### src/rtl/mx_scale_acc.sv
`default_nettype none
// +------------------------------------------------------------------------+
// | Module   : mx_scale_acc                                                |
// | Purpose  : Streams FP32 lanes of one MX block, tracks the largest      |
// |            finite exponent plus NaN/Inf presence, and emits the E8M0   |
// |            shared scale for the block with a valid/ready handshake.    |
// | Revision : 1.0  initial release                                        |
// +------------------------------------------------------------------------+
module mx_scale_acc #(
  parameter int BLOCK_SIZE = 32,
  parameter int LANES      = 4,
  parameter int ELEM_EMAX  = 2
) (
  input  logic                  clk,
  input  logic                  rst_n,
  input  logic                  in_valid,
  output logic                  in_ready,
  input  logic [32*LANES-1:0]   in_data,
  output logic                  out_valid,
  input  logic                  out_ready,
  output logic [7:0]            out_scale,
  output logic                  out_nan,
  output logic                  out_inf
);

  localparam int              BEATS    = BLOCK_SIZE / LANES;
  localparam int              CNT_W    = (BEATS > 1) ? $clog2(BEATS) : 1;
  localparam logic [CNT_W-1:0] LAST_CNT = CNT_W'(BEATS - 1);
  localparam logic [7:0]      EMAX8    = 8'(ELEM_EMAX);

  localparam logic [0:0] S_ACCUM = 1'b0;
  localparam logic [0:0] S_HOLD  = 1'b1;

  // A block must split into a whole number of beats.
  generate
    if ((LANES < 1) || (BLOCK_SIZE < LANES) || ((BLOCK_SIZE % LANES) != 0)) begin : g_bad_cfg
      $error("mx_scale_acc: BLOCK_SIZE must be a positive multiple of LANES");
    end
  endgenerate

  // ---------------------------------------------------------------------
  // Per-lane field decode (sign bits are irrelevant to the scale)
  // ---------------------------------------------------------------------
  logic [7:0]       w_lane_exp [LANES];
  logic [LANES-1:0] w_lane_nan;
  logic [LANES-1:0] w_lane_inf;
  logic [LANES-1:0] w_unused_sign;

  generate
    for (genvar k = 0; k < LANES; k++) begin : g_lane
      assign w_lane_exp[k]    = in_data[32*k+23 +: 8];
      assign w_lane_nan[k]    = (&in_data[32*k+23 +: 8]) &  (|in_data[32*k +: 23]);
      assign w_lane_inf[k]    = (&in_data[32*k+23 +: 8]) & ~(|in_data[32*k +: 23]);
      assign w_unused_sign[k] = in_data[32*k+31];
    end
  endgenerate

  // ---------------------------------------------------------------------
  // State
  // ---------------------------------------------------------------------
  logic [0:0]       state_q, state_d;
  logic [7:0]       max_q,   max_d;
  logic             nan_q,   nan_d;
  logic             inf_q,   inf_d;
  logic [CNT_W-1:0] cnt_q,   cnt_d;
  logic [7:0]       scale_q, scale_d;
  logic             onan_q,  onan_d;
  logic             oinf_q,  oinf_d;

  logic [7:0] w_beat_max;
  logic [7:0] w_max_merged;
  logic       w_nan_merged;
  logic       w_inf_merged;
  logic       w_accept;
  logic       w_last;

  // Largest finite exponent in the current beat; exp 255 lanes are excluded.
  always_comb begin
    w_beat_max = 8'd0;
    for (int k = 0; k < LANES; k++) begin
      if ((w_lane_exp[k] != 8'hFF) && (w_lane_exp[k] > w_beat_max)) begin
        w_beat_max = w_lane_exp[k];
      end
    end
  end

  // Merge the incoming beat with the running accumulator so the final beat
  // is already included when the result is captured.
  always_comb begin
    w_max_merged = (w_beat_max > max_q) ? w_beat_max : max_q;
    w_nan_merged = nan_q | (|w_lane_nan);
    w_inf_merged = inf_q | (|w_lane_inf);
    w_accept     = in_valid & in_ready;
    w_last       = w_accept & (cnt_q == LAST_CNT);
  end

  // ---------------------------------------------------------------------
  // FSM: ACCUM (no result pending) / HOLD (result presented)
  // ---------------------------------------------------------------------

  // State register.
  always_ff @(posedge clk or negedge rst_n) begin
    if (!rst_n) begin
      state_q <= S_ACCUM;
    end else begin
      state_q <= state_d;
    end
  end

  // Next-state: a final beat always lands in HOLD, even while the previous
  // result is being consumed in the same cycle.
  always_comb begin
    state_d = state_q;
    case (state_q)
      S_ACCUM: begin
        if (w_last) state_d = S_HOLD;
      end
      S_HOLD: begin
        if (w_last)         state_d = S_HOLD;
        else if (out_ready) state_d = S_ACCUM;
      end
      default: state_d = S_ACCUM;
    endcase
  end

  // Outputs: accept a beat whenever no result is stuck waiting.
  always_comb begin
    out_valid = (state_q == S_HOLD);
    in_ready  = ~out_valid | out_ready;
    out_scale = scale_q;
    out_nan   = onan_q;
    out_inf   = oinf_q;
  end

  // ---------------------------------------------------------------------
  // Accumulator and result datapath
  // ---------------------------------------------------------------------

  // Next accumulator value: cleared after the final beat, else merged.
  always_comb begin
    max_d = max_q;
    nan_d = nan_q;
    inf_d = inf_q;
    cnt_d = cnt_q;
    if (w_last) begin
      max_d = 8'd0;
      nan_d = 1'b0;
      inf_d = 1'b0;
      cnt_d = '0;
    end else if (w_accept) begin
      max_d = w_max_merged;
      nan_d = w_nan_merged;
      inf_d = w_inf_merged;
      cnt_d = cnt_q + CNT_W'(1);
    end
  end

  // Scale encoding: NaN dominates Inf; otherwise the exponent is shifted
  // down by the element format's max exponent and floored at zero.
  always_comb begin
    scale_d = scale_q;
    onan_d  = onan_q;
    oinf_d  = oinf_q;
    if (w_last) begin
      onan_d = 1'b0;
      oinf_d = 1'b0;
      if (w_nan_merged) begin
        scale_d = 8'hFF;
        onan_d  = 1'b1;
      end else if (w_inf_merged) begin
        scale_d = 8'hFF;
        oinf_d  = 1'b1;
      end else if (w_max_merged <= EMAX8) begin
        scale_d = 8'd0;
      end else begin
        scale_d = w_max_merged - EMAX8;
      end
    end
  end

  // Accumulator and result registers.
  always_ff @(posedge clk or negedge rst_n) begin
    if (!rst_n) begin
      max_q   <= 8'd0;
      nan_q   <= 1'b0;
      inf_q   <= 1'b0;
      cnt_q   <= '0;
      scale_q <= 8'd0;
      onan_q  <= 1'b0;
      oinf_q  <= 1'b0;
    end else begin
      max_q   <= max_d;
      nan_q   <= nan_d;
      inf_q   <= inf_d;
      cnt_q   <= cnt_d;
      scale_q <= scale_d;
      onan_q  <= onan_d;
      oinf_q  <= oinf_d;
    end
  end

endmodule
`default_nettype wire

### config.mk
export PLATFORM = asap7
export DESIGN_NAME = mx_scale_acc
export DESIGN_NICKNAME = d
export VERILOG_FILES = /design/src/rtl/mx_scale_acc.sv
export SDC_FILE = /design/constraint.sdc
export NUM_CORES = 1
export LEC_CHECK = 0
export BUFFER_PORTS_ARGS = -buffer_cell BUFx2_ASAP7_75t_R
export CORE_MARGIN = 1
export CORE_UTILIZATION = 30
export CORNER = BC
export DETAILED_ROUTE_END_ITERATION = 6
export SYNTH_ARGS = -nofsm -noshare
export SYNTH_HDL_FRONTEND = slang
export SYNTH_SLANG_ARGS = --single-unit
export TNS_END_PERCENT = 1
### constraint.sdc
# times in ps, capacitances in fF
create_clock -name clk -period 1310 [get_ports clk]
set_input_delay 262 -clock clk [delete_from_list [all_inputs] [get_ports clk]]
set_output_delay 262 -clock clk [all_outputs]
set_load 0.5 [all_outputs]
==> results of run 1 <==
==> synth_stat cells, drive strengths merged (21+ instances only) <==
library cell	number	share of area [%]
OR4	21	3.2
AOI21	22	3.8
OA211	40	6.9
AO21	40	5.2
AND2	44	5.7
INV	53	3.4
DFFASRHQN	24	13
OA21	22	3.3
BUF	38	5.1
NAND2	54	7.1
OR2	24	3.1
==> metrics by stage <==
step / hold WS, ps / power, mW / util (%) / cells
3_5_place_dp: 38.63 / 0.2887 / 35.37 / 822
6_report: 38.67 / 0.3050 / 35.58 / 826
4_1_cts: 38.84 / 0.3057 / 35.58 / 826
5_1_grt: 39.88 / 0.3179 / 35.58 / 826
2_1_floorplan: 36.39 / 0.2641 / - / 611
3_3_place_gp: 38.42 / 0.2879 / 35.37 / 822
==> flip-flops by register name, indices dropped and copies added (netlist names) <==
| register | flops |
|---|---|
| max_q | 8 |
| out_scale | 8 |
| cnt_q | 3 |
| inf_q | 1 |
| nan_q | 1 |
| out_inf | 1 |
| out_nan | 1 |
| out_valid | 1 |
==> report_power, final <==
group	internal, mW	switching [mW]	leakage (nW)
Clock	0.00896	0.00853	0.381
Sequential	0.0451	0.0178	2.82
Combinational	0.113	0.111	43.2
==> metal layers <==
| metal | part of all wire (%) | vias up | track usage, % |
|---|---|---|---|
| M2 | 39 | 3166 | 15.98 |
| M4 | 8.8 | 81 | 2.082 |
| M1 | - | 2420 | - |
| M6 | 0 | 0 | 0 |
| M5 | 5.8 | 0 | 1.816 |
| M3 | 46 | 329 | 13.29 |
| M7 | 0 | - | 0 |
==> cell families (layout without fill, tap and decap cells) <==
family | Yosys count | count (layout)
xor+xnor | 18 | 18
other cells | 1 | 24
buf+inv | 91 | 196
simple gates | 251 | 251
fa+ha+maj | 4 | 4
compound gates | 199 | 199
flops | 24 | 24
==> worst register-to-register path, stage delays in order (launching register included) <==
cell,delay [ps]
DFFASRHQNx1,67
INVx1,24
OR2x2,21
AO222x2,27
AND2x2,15
OR5x1,40
OR4x2,43
OAI21x1,32
AO21x2,36
AND3x1,22
OA31x2,20
==> how the worst max path moves through the flow <==
stage | cells after the start | to | slack (ps) | from
floorplan | 28 | out_scale[6] | 406 | in_data[23]
detailed placement | 23 | out_scale[6] | 238 | in_data[23]
finish | 23 | out_scale[6] | 280 | in_data[23]
global route | 23 | out_scale[6] | 254 | in_data[23]
CTS | 23 | out_scale[6] | 282 | in_data[23]
global placement | 23 | out_scale[6] | 240 | in_data[23]
==> layout make-up <==
| class | count | area [um^2] | share of cell area, % |
|---|---|---|---|
| clock buffers | 4 | 0.4811 | 0.6087 |
| repair buffers | 139 | 10.13 | 12.82 |
| flip-flops and latches | 24 | 9.098 | 11.51 |
| tie cells | 24 | 1.050 | 1.328 |
| inverters | 53 | 2.318 | 2.933 |
| multi-input cells | 472 | 52.75 | 66.74 |
| well taps | 110 | 3.208 | 4.058 |
==> results.md, run 1 <==
* Status: finished, final reports clean
* DRT iter0 DRCs at 133
* Clock skew at 3.090 ps
* Hold Path Depth at 1
* Part of the Yosys area used for sequential elements at 13.45%
* Worst-margin pin slew at 161.3 ps
* Fin worst setup slack at 279.7 ps
* Fin crit period at 1030 ps
* Tcrit/Tclk final at 78.65%
* Placed inst area at 78.56 um^2
* Worst min-delay path endpoint: out_scale[7]
* Most common cell after layout, fill and taps aside: BUFx2
* Via count at 5996
* M2 wire length at 664 um
* CTS Hold Bufs at 0
* Clk slew on worst S/H paths at 20 ps
* FP Rows at 55
* CP Capture Type: register
* Maximum root-to-sink buffer count at 2
* Lkg Pwr at 46.41 nW
* Fraction of layout cells with a size suffix above 1 at 44.27%
* R2r startpoint: max_q[4]
* Max Slew Vio Count at 0
* FF+latch count, synth at 24
* WL final at 1691 um
* Post-synthesis simple-gate area fraction at 35.88%
* Pwr dens at 3859 nW/um^2
* Crit-path max FO at 49
* Xor/xnor share of the synthesized area at 4.266%
* Slew margin rel. at 49.58%
* Initial Util at 30.46%
* Htree depth at 1
* Startpoint Class: primary input
* Worst min path class: register to register
* WP data arrival at 1059 ps
* Post-CTS Resized at 0
* Cell mode on critical path: AO21x1
* M4 Routed Length at 148 um
* Synth Cell Area at 67.67 um^2
* Cell area after layout at 79.04 um^2
* Worst IR Drop VDD at 1.384 mV
* Hold Path Origin: out_scale[7]
* Die H at 17.02 um
* Drt pass-1 iters at 4
* Post-DRT Antenna Nets at 0
* WP data required at 1338 ps
* Most frequent cells in the layout: 139 x BUFx2, 53 x INVx1, 53 x NAND2x1
* Root Buffer Master: BUFx4
* Ys flop type: DFFASRHQNx1
* Syn avg cell area at 0.1151 um^2
* Final hold violation count at 0
* First-pass GRT wire length at 2625 um
* Die ar. at 289.6 um^2
* Routability-driven placement congestion ratio at 0.5694
* YS warnings at 1
* R2R Path End: out_scale[6]
* Core box area at 222.1 um^2
* Vias in the first global route at 5549
* Fillers at 1126
* M3 WL at 780 um
* Vias per inst at 7.259
* Hpwl dp at 1443 um
* Fin Setup TNS at 0 ps
* Grt ovf at 0
* Dpl ws at 238.3 ps
* # diodes at 0
* Adder-cell share of the synthesized area at 0.7757%
* Drt wl/cell at 2.047 um
* R2R Setup Slk at 954 ps
* I/O pin cnt at 144
* Clk sinks at 24
* WP buf/inv at 1
* # port buffers at 139
* Crit path kind: primary input to register
* R2R cell count at 10
* GRT Total Usage at 6.801%
* Cts bufs inserted at 3
* Crit-path slowest cell: OA31x2
* Maximum number of pins on one net before global-route repair at 50
* Chip Width at 17.02 um
* Ys async rst share at 100.0%
* CTS tree: done
* RSZ-0062 raised after global routing: no
* Max-cap viol count at 0
* Setup violators final at 0
* Worst skew pair latency at 41 ps
* Compound-Gate Fraction of Synth Area at 37.04%
* Postcts setup bufs at 0
* Cell count after synthesis at 588
* Ordered list of cells on the worst path: BUFx2, AND4x1, NAND2x2, AO21x1, AO221x1, AO21x1, AO21x1, AOI21x1, AOI211x1, AO221x1, OA31x2, NAND3x1, AND2x2, AND5x1, OAI21x1, AO21x1, AO21x1, MAJx2, AO21x1, OAI21x1, AO21x2, AND3x1, OA31x2
* Area grow syn2layout at 16.81%
* Critical path's largest stage delay at 73 ps
* Yosys cell types at 46
* Max Fclk at 970.6 MHz
* Combinational family with the most area after synthesis: compound AO/OA/AOI/OAI gates
* Nets at 849
* # DRC at 0
* Cell family with most CP delay: compound AO/OA/AOI/OAI gates
Power figures use the tool's default switching activity.
==> run 2, diff against run 1 <==
--- a/config.mk
+++ b/config.mk
@@ -5,6 +5,7 @@
 export SDC_FILE = /design/constraint.sdc
 export NUM_CORES = 1
 export LEC_CHECK = 0
+export ABC_AREA = 1
 export BUFFER_PORTS_ARGS = -buffer_cell BUFx2_ASAP7_75t_R
 export CORE_MARGIN = 1
 export CORE_UTILIZATION = 30
==> constraint.sdc (replaced) <==
# times in ps, capacitances in fF
create_clock -name clk -period 870 [get_ports clk]
set_input_delay 174 -clock clk [delete_from_list [all_inputs] [get_ports clk]]
set_output_delay 174 -clock clk [all_outputs]
set_load 0.5 [all_outputs]
==> run 2 against run 1 <==
Die area increased by 12%. Clock-buffer cell count decreased by 1. Synthesized area increased by 14%. Critical endpoint is now out_scale[2]. Largest cell class unchanged.
==> results.md, run 2 <==
* Initial Util at 30.79%
* R2r startpoint: max_q[2]
* Area share of the largest cell type after synthesis at 17.31%
* Max Slew Vio Count at 0
* # DRC at 0
* Crit-path slowest cell: XOR2x2
* Combinational Power Share at 80.5%
* Worst min path class: register to register
* CTS Hold Bufs at 0
* Tcrit/Tclk final at 95.06%
* Setup violators final at 0
* Grt ovf at 0
* Drt wl/cell at 1.689 um
* Clk slew on worst S/H paths at 20 ps
* Area grow syn2layout at 19.32%
* Reg power frac at 15.4%
* Startpoint Class: primary input
* Maximum root-to-sink buffer count at 2
* Max Fclk at 1209 MHz
* Worst IR Drop VDD at 3.026 mV
* Synth top cells by count: 117 x INVx1, 114 x AOI21x1, 94 x NAND2x1, 92 x NOR2x1, 87 x OAI21x1
* Postcts setup bufs at 0
* WP buf/inv at 7
* Net switching power at 0.3106 mW
* Cts bufs inserted at 3
* Most frequent cells in the layout: 139 x BUFx2, 117 x INVx1, 114 x AOI21x1
* I/O pin cnt at 144
* DRT iter0 DRCs at 109
* Worst path depth at 41
* RSZ-0062 raised after global routing: no
* Fin crit period at 827.0 ps
* Crit path kind: primary input to register
* Fin worst setup slack at 43.00 ps
* Clock power frac at 4.1%
* Cell family with most CP delay: simple AND/OR/NAND/NOR gates
* Maximum number of pins on one net before global-route repair at 25
* Pwr dens at 6029 nW/um^2
* # port buffers at 139
* Root Buffer Master: BUFx4
* WP data arrival at 854 ps
* Slew margin rel. at 73.78%
* Vias in the first global route at 6019
* Switching share of total power at 56.20%
* Synth Cell Area at 76.82 um^2
* Cell count after synthesis at 705
* Area leader, netlist: AOI21x1
* Worst skew pair latency at 41 ps
* # diodes at 0
* Clk sinks at 24
* Ys async rst share at 100.0%
* Nets at 1004
* CTS tree: done
* Crit-path max FO at 20
* R2R cell count at 15
* Placed Cells at 980
* Post-route core utilization at 36.74%
* First-pass GRT wire length at 2716 um
* Top Layer Used: M5
* YS warnings at 1
* R2R Setup Slk at 553 ps
* Die ar. at 324.1 um^2
* Dpl ws at -6.068 ps
* Max-cap viol count at 0
* WL final at 1667 um
* Critical path endpoint: out_scale[2]
* M2 wire length at 640 um
* Cell mode on critical path: NAND2x1
* M3 WL at 822 um
* Lkg Pwr at 50.74 nW
* FF+latch count, synth at 24
* Die H at 18.00 um
* Synth area leaders: AOI21x1 17%, OAI21x1 13%, DFFASRHQNx1 12%
* Part of the Yosys area used for sequential elements at 11.84%
* Non-Filler Instances at 987
* Most numerous cell in the Yosys netlist: INVx1
* Post-DRT Antenna Nets at 0
* Fraction of layout cells with a size suffix above 1 at 23.65%
* Worst-margin pin slew at 83.90 ps
* FP Rows at 58
* Drt pass-1 iters at 4
* Hpwl dp at 1562 um
* Clock skew at 2.282 ps
* Ys flop type: DFFASRHQNx1
* P_int at 0.2420 mW
* Most common cell after layout, fill and taps aside: BUFx2
* Yosys cell types at 29
* Worst setup path start: in_data[29]
* Critical path's largest stage delay at 28 ps
* CP Capture Type: register
* Htree depth at 1
* WP data required at 897 ps
* Core box area at 249.5 um^2
* R2R Path End: out_scale[2]
* Via count at 6267
* GRT Total Usage at 6.221%
* Syn avg cell area at 0.1090 um^2
* Hold Path Origin: out_inf
* Routability-driven placement congestion ratio at 0.5781
* Final hold violation count at 0
* M4 Routed Length at 119 um
* Vias per inst at 6.350
* Status: finished, final reports clean
* Post-CTS Resized at 0
* Chip Width at 18.00 um
==> run 2: worst register-to-register path, delay by kind of cell, from the launching register on <==
kind | cells | stage delay (ps)
compound gates | 4 | 58
buf+inv | 2 | 50
flops | 1 | 59
simple gates | 9 | 137
==> run 2: metal layers <==
metal | vias up | global-route usage (%)
M7 | - | 0
M6 | 0 | 0
M5 | 0 | 1.636
M4 | 77 | 1.934
M3 | 252 | 12.91
M2 | 3275 | 13.69
M1 | 2663 | -
==> run 2: layout make-up <==
class,instances,area [um^2]
sequential,24,9.098
clock buffer,3,0.3062
tie,24,1.050
fill,1278,157.8
multi-input combinational,539,60.17
clock inverter,1,0.07290
inverter,121,5.351
tap,116,3.383
timing repair buffer,159,12.23
==> run 2: how the worst min path moves through the flow <==
stage               endpoint  slack (ps)  cells after the start
finish               out_inf          40                      1
global route         out_inf          42                      1
global placement     out_inf          39                      1
detailed placement   out_inf          40                      1
CTS                  out_inf          40                      1
floorplan            out_inf          38                      1
==> run 2: cells by family (layout without fill, tap and decap cells) <==
family / count (synthesis) / in the layout / synth area share [%]
simple gates: 296 / 296 / 40.99
xor+xnor: 13 / 13 / 2.714
buf+inv: 141 / 284 / 9.774
flops: 24 / 24 / 11.84
compound gates: 230 / 230 / 34.62
other cells: 1 / 24 / 0.05694
==> run 2: power by group through the flow <==
stage | Clock (mW) | Sequential [mW] | Combinational (mW)
2_1_floorplan | 0 | 0.0841 | 0.385
3_3_place_gp | 0 | 0.0862 | 0.445
3_5_place_dp | 0 | 0.0859 | 0.447
4_1_cts | 0.0232 | 0.0851 | 0.447
5_1_grt | 0.0248 | 0.0862 | 0.469
6_report | 0.0228 | 0.0849 | 0.445
==> run 2: metrics by stage <==
stage | TNS, ps | hold WS [ps] | power, mW | instance area [um^2]
after global placement | -5.454 | 39.17 | 0.5310 | 90.96
after detailed placement | -31.94 | 39.83 | 0.5333 | 90.96
after CTS | 0 | 40.15 | 0.5557 | 91.34
after floorplan | 0 | 38.07 | 0.4694 | 77.83
after global routing | 0 | 42.22 | 0.5798 | 91.66
final | 0 | 39.64 | 0.5527 | 91.66
==> run 3, diff against run 2 <==
--- a/config.mk
+++ b/config.mk
@@ -10,6 +10,7 @@
 export CORE_MARGIN = 1
 export CORE_UTILIZATION = 30
 export CORNER = BC
+export CTS_BUF_LIST = BUFx16f_ASAP7_75t_R
 export DETAILED_ROUTE_END_ITERATION = 6
 export SYNTH_ARGS = -nofsm -noshare
 export SYNTH_HDL_FRONTEND = slang
==> constraint.sdc (replaced) <==
# times in ps, capacitances in fF
create_clock -name clk -period 810 [get_ports clk]
set_input_delay 162 -clock clk [delete_from_list [all_inputs] [get_ports clk]]
set_output_delay 162 -clock clk [all_outputs]
set_load 0.5 [all_outputs]
==> run 3 against run 2 <==
Worst hold slack improved by 1.7 ps. Core utilization increased by 4.1 points. Global-route usage increased by 0.54 points. Worst setup slack got worse by 14 ps. Critical endpoint is now out_scale[7]. Clock power increased by 130%. Largest power group unchanged. Final cell count increased by 9.4%. Design area increased by 11%. Sequential share of layout area decreased by 0.99 points.
==> results.md, run 3 (synthesis gave the netlist of run 2 again) <==
* M3 WL at 891 um
* Most frequent cells in the layout: 139 x BUFx2, 117 x INVx1, 114 x AOI21x1
* Clk sinks at 24
* Total power at 0.6996 mW
* Crit-path max FO at 10
* Worst path depth at 46
* Worst-margin pin slew at 82.74 ps
* Post-route core utilization at 40.83%
* Area of the multi-input gates at 60.99 um^2
* WP buf/inv at 12
* Pwr dens at 6869 nW/um^2
* Initial Util at 30.79%
* Cell family with most CP delay: simple AND/OR/NAND/NOR gates
* Startpoint Class: primary input
* Worst setup path start: in_data[30]
* Htree depth at 1
* Post-DRT Antenna Nets at 0
* Final hold violation count at 0
* Fraction of layout cells with a size suffix above 1 at 31.95%
* Net switching power at 0.3552 mW
* First-pass GRT wire length at 2954 um
* Fillers at 1347
* Max Slew Vio Count at 0
* Slew margin rel. at 74.14%
* Reg area at 9.098 um^2
* Hold Path Origin: out_inf
* I/O pin cnt at 144
* Tcrit/Tclk final at 96.39%
* Most common cell after layout, fill and taps aside: BUFx2
* Hpwl dp at 1649 um
* Die H at 18.00 um
* Fin crit period at 780.7 ps
* Critical path's largest stage delay at 23 ps
* Worst skew pair latency at 31 ps
* Vias per inst at 6.131
* Via count at 6622
* # DRC at 0
* Drt wl/cell at 1.652 um
* Clock power frac at 7.6%
* Combinational Power Share at 79.3%
* M2 wire length at 680 um
* Drt pass-1 iters at 4
* Routability-driven placement congestion ratio at 0.5753
* Min Hold Slack at 41.32 ps
* WP data required at 826 ps
* Nets at 1097
* CTS tree: done
* Status: finished, final reports clean
* Reg power frac at 13.1%
* Chip Width at 18.00 um
* M4 Routed Length at 125 um
* Worst IR Drop VDD at 4.141 mV
* Setup violators final at 0
* Die ar. at 324.1 um^2
* # diodes at 0
* Core box area at 249.5 um^2
* Fin Setup TNS at 0 ps
* Vias in the first global route at 6518
* DRT iter0 DRCs at 50
* R2R cell count at 16
* Hold Path Depth at 1
* Max Fclk at 1281 MHz
* Area grow syn2layout at 32.59%
* Clock skew at 3.246 ps
* FP Rows at 58
* Cts bufs inserted at 3
* R2r startpoint: max_q[2]
* # port buffers at 139
* Lkg Pwr at 61.21 nW
* Maximum number of pins on one net before global-route repair at 25
* CP Capture Type: register
* Crit path kind: primary input to register
* WP data arrival at 796 ps
* GRT Total Usage at 6.760%
* Worst min path class: register to register
* WL final at 1784 um
* Cell mode on critical path: AOI21x1
* P_int at 0.3444 mW
* Clk slew on worst S/H paths at 15 ps
* Crit-path slowest cell: BUFx3
* Switching share of total power at 50.77%
* Grt ovf at 0
* Root Buffer Master: BUFx16f
* Maximum root-to-sink buffer count at 2
* Max-cap viol count at 0
* CTS Hold Bufs at 0
run 3: cell count changes in the layout (fill, tap and decap cells not counted), sizes merged:
| cell | delta |
|---|---|
| BUF | +93 |
run 3: final timing paths:
path | endpoint | slack (ps)
max | out_scale[7] | 29
max reg2reg | out_scale[7] | 513
max in group asynchronous | max_q[3] | 649
min in group asynchronous | max_q[5] | 142
min reg2reg | out_inf | 41
min | out_inf | 41
run 3: power by group through the flow:
stage               Clock [mW]  Combinational (mW)  Sequential, mW
finish                  0.0534               0.555          0.0916
floorplan                    0               0.416          0.0903
global placement             0               0.549          0.0926
global route            0.0556               0.583          0.0932
detailed placement           0               0.552          0.0925
CTS                     0.0538               0.553          0.0921
run 3: layout make-up:
class	count	share of cell area (%)
clock buffers	3	0.9447
clock inverters	1	0.07157
multi-input cells	539	59.88
repair buffers	252	20.57
flip-flops and latches	24	8.932
inverters	121	5.253
well taps	116	3.321
tie cells	24	1.031
run 3: worst reg2reg max path: stages (launching register included):
cell	delay [ps]
DFFASRHQNx1	55
INVx1	29
AOI21x1	15
NOR2x1	14
NAND2x1	12
NOR2x1	10
NAND2x1	10
INVx2	16
BUFx6f	16
BUFx3	12
OAI21x1	7
NAND2x1	14
NOR2x1	13
NAND2x1	17
NOR2x1	14
AO21x1	20
AOI21x1	9
run 3: timing repair:
item                       CTS  global route
setup endpoints to repair    0             7
setup buffers                0            10
resized for setup            0             4
run 3: stage by stage:
step | cells | area [um^2] | worst slack [ps]
finish | 1080 | 101.9 | 29.27
global route | 1080 | 101.9 | -1.821
CTS | 1070 | 100.4 | 22.34
detailed placement | 1066 | 99.38 | -7.121
global placement | 1066 | 99.38 | -2.051
floorplan | 728 | 78.43 | -6.699
run 3: per-layer routing:
metal | global-route usage (%) | vias to the layer above | part of all wire, %
M7 | 0 | - | 0
M6 | 0 | 0 | 0
M5 | 1.611 | 0 | 4.9
M4 | 1.910 | 77 | 7.0
M3 | 14.07 | 235 | 50
M2 | 15.15 | 3465 | 38
M1 | - | 2845 | -
